<file path="src/rtl/dcache_direct.sv">
// rtl/dcache_direct.sv - direct-mapped write-back write-allocate data cache
module dcache_direct #(
    parameter int NUM_LINES = 8
) (
    input  logic         clk,
    input  logic         reset,
    input  logic         req_valid,
    input  logic         req_write,
    input  logic         req_byte,
    input  logic [31:0]  req_addr,
    input  logic [31:0]  req_wdata,
    output logic [31:0]  rdata,
    output logic         dhit,
    output logic         mem_req,
    output logic         mem_write,
    output logic [31:0]  mem_addr,
    output logic [127:0] mem_wdata,
    input  logic [127:0] mem_rdata,
    input  logic         mem_ready
);
    localparam int IDX_W = $clog2(NUM_LINES);
    localparam int TAG_W = 28 - IDX_W;

    typedef enum logic [1:0] {IDLE, WRITEBACK, FILL} state_t;
    state_t state;

    logic [NUM_LINES-1:0] valid_q;
    logic [NUM_LINES-1:0] dirty_q;
    logic [TAG_W-1:0]     tag_q  [NUM_LINES];
    logic [31:0]          data_q [NUM_LINES][4];
    logic [27:0]          fill_line_q;

    logic [IDX_W-1:0] idx;
    logic [1:0]       word;
    logic [TAG_W-1:0] tag;
    logic [IDX_W-1:0] fill_idx;
    logic [TAG_W-1:0] fill_tag;
    logic             hit;

    assign idx      = req_addr[4 +: IDX_W];
    assign word     = req_addr[3:2];
    assign tag      = req_addr[31 -: TAG_W];
    assign fill_idx = fill_line_q[IDX_W-1:0];
    assign fill_tag = fill_line_q[27 -: TAG_W];

    assign hit   = (state == IDLE) && req_valid && valid_q[idx] && (tag_q[idx] == tag);
    assign dhit  = (state == IDLE) ? (~req_valid | hit) : 1'b0;
    assign rdata = hit ? data_q[idx][word] : 32'h0;

    // The fill line is latched at miss detect so a dropped request cannot retarget the install.
    always_ff @(posedge clk) begin
        if (reset) begin
            state       <= IDLE;
            valid_q     <= '0;
            dirty_q     <= '0;
            mem_req     <= 1'b0;
            mem_write   <= 1'b0;
            mem_addr    <= '0;
            mem_wdata   <= '0;
            fill_line_q <= '0;
        end else begin
            case (state)
                IDLE: begin
                    if (req_valid) begin
                        if (hit) begin
                            if (req_write) begin
                                dirty_q[idx] <= 1'b1;
                                if (req_byte)
                                    data_q[idx][word][{req_addr[1:0], 3'b000} +: 8] <= req_wdata[7:0];
                                else
                                    data_q[idx][word] <= req_wdata;
                            end
                        end else begin
                            fill_line_q <= req_addr[31:4];
                            mem_req     <= 1'b1;
                            if (valid_q[idx] && dirty_q[idx]) begin
                                state     <= WRITEBACK;
                                mem_write <= 1'b1;
                                mem_addr  <= {tag_q[idx], idx, 4'h0};
                                mem_wdata <= {data_q[idx][3], data_q[idx][2],
                                              data_q[idx][1], data_q[idx][0]};
                            end else begin
                                state     <= FILL;
                                mem_write <= 1'b0;
                                mem_addr  <= {req_addr[31:4], 4'h0};
                            end
                        end
                    end
                end
                WRITEBACK: begin
                    if (mem_ready) begin
                        state     <= FILL;
                        mem_write <= 1'b0;
                        mem_addr  <= {fill_line_q, 4'h0};
                    end
                end
                FILL: begin
                    if (mem_ready) begin
                        state                <= IDLE;
                        mem_req              <= 1'b0;
                        valid_q[fill_idx]    <= 1'b1;
                        dirty_q[fill_idx]    <= 1'b0;
                        tag_q[fill_idx]      <= fill_tag;
                        data_q[fill_idx][0]  <= mem_rdata[31:0];
                        data_q[fill_idx][1]  <= mem_rdata[63:32];
                        data_q[fill_idx][2]  <= mem_rdata[95:64];
                        data_q[fill_idx][3]  <= mem_rdata[127:96];
                    end
                end
                default: state <= IDLE;
            endcase
        end
    end
endmodule

</file>
<file path="config.mk">
export PLATFORM = ihp-sg13g2
export DESIGN_NAME = dcache_direct
export DESIGN_NICKNAME = d
export VERILOG_FILES = /design/src/rtl/dcache_direct.sv
export SDC_FILE = /design/constraint.sdc
export NUM_CORES = 2
export LEC_CHECK = 0
export BUFFER_PORTS_ARGS = -buffer_cell sg13g2_buf_2
export CORE_ASPECT_RATIO = 0.8
export CORE_MARGIN = 20
export CORE_UTILIZATION = 25
export CTS_CLUSTER_SIZE = 4
export DETAILED_ROUTE_END_ITERATION = 10
export GPL_ROUTABILITY_DRIVEN = 0
export GPL_TIMING_DRIVEN = 0
export PLACE_DENSITY = 0.5
export RECOVER_POWER = 25
export SYNTH_ARGS = -nofsm -noshare
export SYNTH_HDL_FRONTEND = slang
export SYNTH_SLANG_ARGS = --single-unit
export TNS_END_PERCENT = 1
</file>
<file path="constraint.sdc">
create_clock -name clk -period 4.1 [get_ports clk]
set_input_delay 0.82 -clock clk [delete_from_list [all_inputs] [get_ports clk]]
set_output_delay 0.82 -clock clk [all_outputs]
set_load 0.01 [all_outputs]
</file>
## Word level (Yosys, flattened, before mapping)

Memories as Yosys holds them, arrays and structs flattened.
Index checks and enable logic that the tools add are counted.

| operators by class | value |
|---|---|
| $add $sub $neg | 1 |
| multiply operators | 0 |
| div/mod/pow operators | 0 |
| order comparisons | 6 |
| equal/unequal tests | 9 |
| shifts and indexed selects | 2 |
| mux-type cells | 190 |
| bitwise gates (word level) | 136 |
| reduce and logical (&&, ||, !) cells | 18 |

Operator list:

| kind | count |
|---|---|
| $mux 128 | 4 |
| $mux 32 | 9 |
| $mux 1 | 155 |
| $or 1x1->1 | 129 |
| $demux 32 s2 | 2 |
| $reduce_or 128->1 | 1 |
| $bmux 32 s2 | 1 |
| $pmux 32 s2 | 1 |
| $mux 8 | 4 |
| $shift 8x7->32 const A | 1 |
| $shiftx 8x7->32 | 1 |
| $eq 25x25->1 | 1 |
| $or 8x8->8 | 2 |
| $pmux 8 s2 | 1 |
| $reduce_and 4->1 | 4 |
| $ne 2x2->1 const B | 6 |
| $mux 2 | 5 |
| $and 8x8->8 | 1 |
| $lt 3x4->1 const B | 2 |
| $not 8->8 | 1 |
| $logic_and 1x1->1 | 7 |
| $neg 5->7 | 1 |
| $bmux 1 s3 | 2 |
| $demux 1 s3 | 2 |
| other kinds (15) | 19 |

| word-level totals | value |
|---|---|
| bits in registers | 208 |
| latch bits | 0 |
| RAM bits | 1224 |
| bits in read-only memories | 0 |
| bits of input ports | 198 |
| output and inout bits | 195 |
| memories kept | 2 |

Memory list:

| name | depth | width | rd ports | clocked after memory_dff | wr ports | RTL line | RTL |
|---|---|---|---|---|---|---|---|
| data_q | 8 | 128 | 1 | 0 | 1 | 30 | `logic [31:0] data_q [NUM_LINES][4];` |
| tag_q | 8 | 25 | 1 | 0 | 1 | 29 | `logic [TAG_W-1:0] tag_q [NUM_LINES];` |

## Logic depth before layout (Yosys ltp)

| logic depth | value |
|---|---|
| depth in word-level cells | 11 |
| gate-level depth with buffers | 19 |
| depth with buffers taken out | 10 |

## Least setup slack after synthesis

OpenSTA, ideal clock, no wires.

| path | value |
|---|---|
| path kind | input to output |
| start point | input req_addr[6] |
| end point | output rdata[12] |
| arrival time | 2.469 ns |
| data required time | 3.280 ns |
| slack | 0.811 ns |
| stages on the path | 12 |
| path buffers | 7 |
| path through | buf_16 > buf_8 > buf_8 > buf_4 > buf_1 > buf_1 > buf_1 > mux2_1 > a22oi_1 > nand4_1 > mux4_1 > nor2b_1 |

| on the way | value |
|---|---|
| cells in the longest elaborated chain, start to end | 5 |
| elaborated cells between the ends (all ways) | 11 |
| those cells by class | eq/ne: 1; mux: 6; reduce/logical: 2; memory: 2 |

Ends and longest elaborated chain:

| item | RTL line | RTL |
|---|---|---|
| start, declared | 10 | `input logic [31:0] req_addr,` |
| $mem_v2 8x128 / $bmux 1 s3 (equally long branches) | -- |  |
| $bmux 32 s2 / $mux 1 (equally long branches) | 48, 46 |  |
| $mux 32 (not written as such) / $logic_and 1x1->1 (equally long branches) (2 in a row) | 48, 46 |  |
| $mux 32 * | 48 | `assign rdata = hit ? data_q[idx][word] : 32'h0;` |
| end, declared | 12 | `output logic [31:0] rdata,` |

Every way passes the cells marked *; elsewhere a longest branch is shown, timed or not. The select of a mux whose other input is x is not followed.

## Worst setup path in the final report

| path | value |
|---|---|
| start point | input req_addr[6] |
| end point | memory data_q[3][5] (netlist bit) |

| on the way | value |
|---|---|
| cells in the longest elaborated chain, start to end | 11 |
| elaborated cells between the ends (all ways) | 21 |
| those cells by class | eq/ne: 1; mux: 16; bitwise: 1; reduce/logical: 2; memory: 1 |

Ends and longest elaborated chain:

| item | RTL line |
|---|---|
| parallel branches: the longest is 11 deep, another holds $mem_v2 8x25 | -- |
| end, declared | 30 |

Parallel ways; which one is timed is not known. The select of a mux whose other input is x is not followed.

==> flow_metrics.env <==
export IMPL_drv_cap=0
export IMPL_start_kind="input port"
export IMPL_syn_to_final_growth_pct=33.42
export IMPL_h_tree_depth=6
export IMPL_startpoint="req_addr[6]"
export IMPL_hold_path_class="reg -> reg"
export IMPL_leakage_nw=21780
export IMPL_initial_utilization_pct=25.24
export IMPL_violations="fanout limit, setup timing"
export IMPL_via_count=63010
export IMPL_cp_cell_sequence="buf_16, buf_16, buf_16, buf_16, buf_16, buf_8, buf_8, nand3b_1, nand2_1, a21oi_2, xor2_1, nand4_1, or2_1, buf_8, buf_2, buf_1, buf_1, nor4_1, buf_1, a21o_1, buf_1, mux2_1"
export IMPL_finalHoldViolations=0
export IMPL_max_freq_mhz=232.3
export IMPL_port_buffers=367
export IMPL_grt_pass1_vias=61650
export IMPL_vias_per_cell=6.730
export IMPL_ys_seq_area_share_pct=55.89
export IMPL_dpl_hpwl_um=443200
export IMPL_ys_seq_elements=1428
export IMPL_crit_reg2reg_launch="state[1]"
export IMPL_critPathRequiredTime_ns=4.41
export IMPL_finalCritPeriodShare_pct=105.0
export IMPL_power_density_nw_per_um2=268.1
export IMPL_num_tap_cells=0
export IMPL_fin_cells=9363
export IMPL_die_w_um=831.2
export IMPL_finalSetupViolCount=227
export IMPL_place_ws_ns=-3.288
export IMPL_fp_coreArea_um2=496100
export IMPL_grt_pass1_wl_um=698300
export IMPL_finalNetCount=9516
export IMPL_maxSlewViolCount=0
export IMPL_slowest_stage="nor4_1"
export IMPL_grt_max_degree=9
export IMPL_grt_antenna_before_repair=31
export IMPL_grt_overflow=0
export IMPL_cts_inserted_buffers=431
export IMPL_layout_drive_gt1_share_pct=15.30
export IMPL_rsz0062_at_grt="yes"
export IMPL_critical_path_max_stage_delay_ns=0.85
export IMPL_synth_area_um2=125200
export IMPL_drv_fanout=2
export IMPL_fin_skew_ns=0.03699
export IMPL_drc=0
export IMPL_endpoint_kind="register"
export IMPL_clk_pin_slew_ns=0.02
export IMPL_arrival_ns=4.62
export IMPL_tightestPinTransition_ns=1.070
export IMPL_cp_max_fo=8
export IMPL_path_common_cell="buf_16"
export IMPL_worst_path_buf_inv=13
export IMPL_insertion_delay_ns=0.46
export IMPL_drtAntennaViolNets=0
export IMPL_ys_types=39
export IMPL_final_area_um2=167000
export IMPL_ios=393
export IMPL_worst_path_dominant_cell_family="buffers and inverters"
export IMPL_hp_start="data_q[4][11]"
export IMPL_path_class="in -> reg"
export IMPL_outcome="finished with violations"
export IMPL_syn_inst=6563
export IMPL_dieArea_um2=559300
export IMPL_wl_per_cell_um=58.55
export IMPL_cts_hold_buf=0
export IMPL_cts_tree="built"
export IMPL_wl_um=548200
export IMPL_finalSetupTns_ns=-15.58
export IMPL_ir_worst_vdd_v=0.009695
export IMPL_relSlewSlack_pct=57.31
export IMPL_rows=166
export IMPL_syn_avg_cell_area_um2=19.08
export IMPL_cts_buffer_depth=4
export IMPL_setup_ws_ns=-0.2040
export IMPL_clock_sinks=1428
export IMPL_drt_iter0_markers=5929
export IMPL_dp_cells=8783
export IMPL_clockRootBuffer="buf_16"
export IMPL_finalCriticalPeriod_ns=4.304
export IMPL_dr_pass1_iters=5
export IMPL_ys_warn_count=1
export IMPL_track_usage_pct=12.13
export IMPL_postPlaceCellArea_um2=142000
export IMPL_die_h_um=672.9
## area by class of cell
class	count	area [µm²]
clock buffers	457	20730
repair buffers	901	9419
diodes	18	97.98
plain buffers	809	8920
multi-input cells	4243	47100
tie cells	1432	10390
inverters	72	401.0
fillers	31510	329000
flip-flops and latches	1428	69960
clock inverters	3	18.14
## repair_timing
item / in CTS / in global routing
setup buffers: 106 / 5
pin swaps: 74 / 28
gates resized for setup: 612 / 56
cloned: 0 / 0
endpoints found under the setup margin: 1253 / 297
## synthesized netlist by cell type, drive strengths merged
cell type | count | area [µm²]
or3 | 7 | 88.91
a221oi | 101 | 1466
nor4 | 19 | 228.6
or2 | 7 | 63.50
mux4 | 48 | 1829
and4 | 75 | 1089
dfrbpq | 1428 | 69960
xor2 | 6 | 87.09
mux2 | 718 | 13030
nand4 | 66 | 718.5
tiehi | 1 | 7.258
nor3 | 99 | 898.1
or4 | 3 | 43.55
nand2 | 730 | 5298
xnor2 | 12 | 174.2
nand3 | 74 | 671.3
nand2b | 31 | 281.2
nand3b | 21 | 266.7
nor2 | 458 | 3338
o21ai | 621 | 5634
inv | 72 | 395.5
buf | 818 | 7954
nor2b | 151 | 1370
and2 | 130 | 1181
a21oi | 284 | 2696
a21o | 37 | 469.9
a22oi | 536 | 5815
and3 | 9 | 114.3
tielo | 1 | 7.258
## per-stage QoR
step	total power, mW	util (%)	hold slack (ns)
2_1_floorplan	21.11	-	0.2622
3_3_place_gp	22.00	28.00	0.2708
3_5_place_dp	22.20	28.62	0.2764
4_1_cts	44.50	33.64	0.2822
5_1_grt	45.39	33.66	0.2885
6_report	44.77	33.67	0.2820
## tightest hold or removal path: stages, from the launching register on
cell	delay, ns
dfrbpq_1	0.17
nand2_1	0.04
o21ai_1	0.04
## per-layer routing
| layer | wire (µm) | up-vias | global-route usage, % |
|---|---|---|---|
| Metal5 | 18870 | - | 1.274 |
| Metal3 | 263000 | 3533 | 21.52 |
| Metal4 | 46950 | 519 | 2.203 |
| Metal2 | 219500 | 30520 | 23.71 |
| Metal1 | - | 28450 | - |
## flip-flops by register name, indices dropped and copies added (netlist names)
register and count:
mem_wdata 128, mem_req 1, state 2, mem_addr 28
mem_write 1, dirty_q 8, data_q 1024, fill_line_q 28
tag_q 200, valid_q 8
## report_power, final
group	switching (mW)	internal, mW
clock network	6.30	16.1
logic	1.55	0.821
registers	0.216	19.7
## cell families after synthesis
logic type | after synthesis | share of synthesized area [%]
AND/OR/NAND/NOR | 1880 | 12.50
AO/OA/AOI/OAI | 1579 | 12.85
flip-flops | 1428 | 55.89
buffers and inverters | 890 | 6.671
multiplexers | 766 | 11.87
XOR/XNOR | 18 | 0.2087
other | 2 | 0.01160
## cell usage in the layout (no fill, tap or decap), types with 21 or more instances in the layout
cell type / instances
nor2_1: 435
mux4_1: 48
buf_1: 839
nand2_1: 726
nor3_1: 98
nand3b_1: 21
nand2b_1: 31
a22oi_1: 536
and4_2: 21
buf_16: 487
inv_1: 71
mux2_1: 718
buf_8: 139
o21ai_1: 621
dfrbpq_1: 1428
a21oi_1: 255
nand4_1: 66
and4_1: 54
a21oi_2: 29
nor2b_1: 143
buf_2: 474
and2_1: 124
a221oi_1: 101
nand3_1: 74
buf_4: 228
tiehi: 1428
a21o_1: 37
nor2_2: 23
## path summary, 6_finish.rpt
| check | endpoint | slack, ns | depth (start not counted) |
|---|---|---|---|
| worst max-delay path | data_q[3][5] | -0.20 | 22 |
| worst min-delay path | data_q[4][11] | 0.28 | 2 |
| worst max register to register | data_q[7][95] | 0 | 20 |
| worst min register to register | data_q[4][11] | 0.28 | 2 |
(Power assumes the default switching activity.)
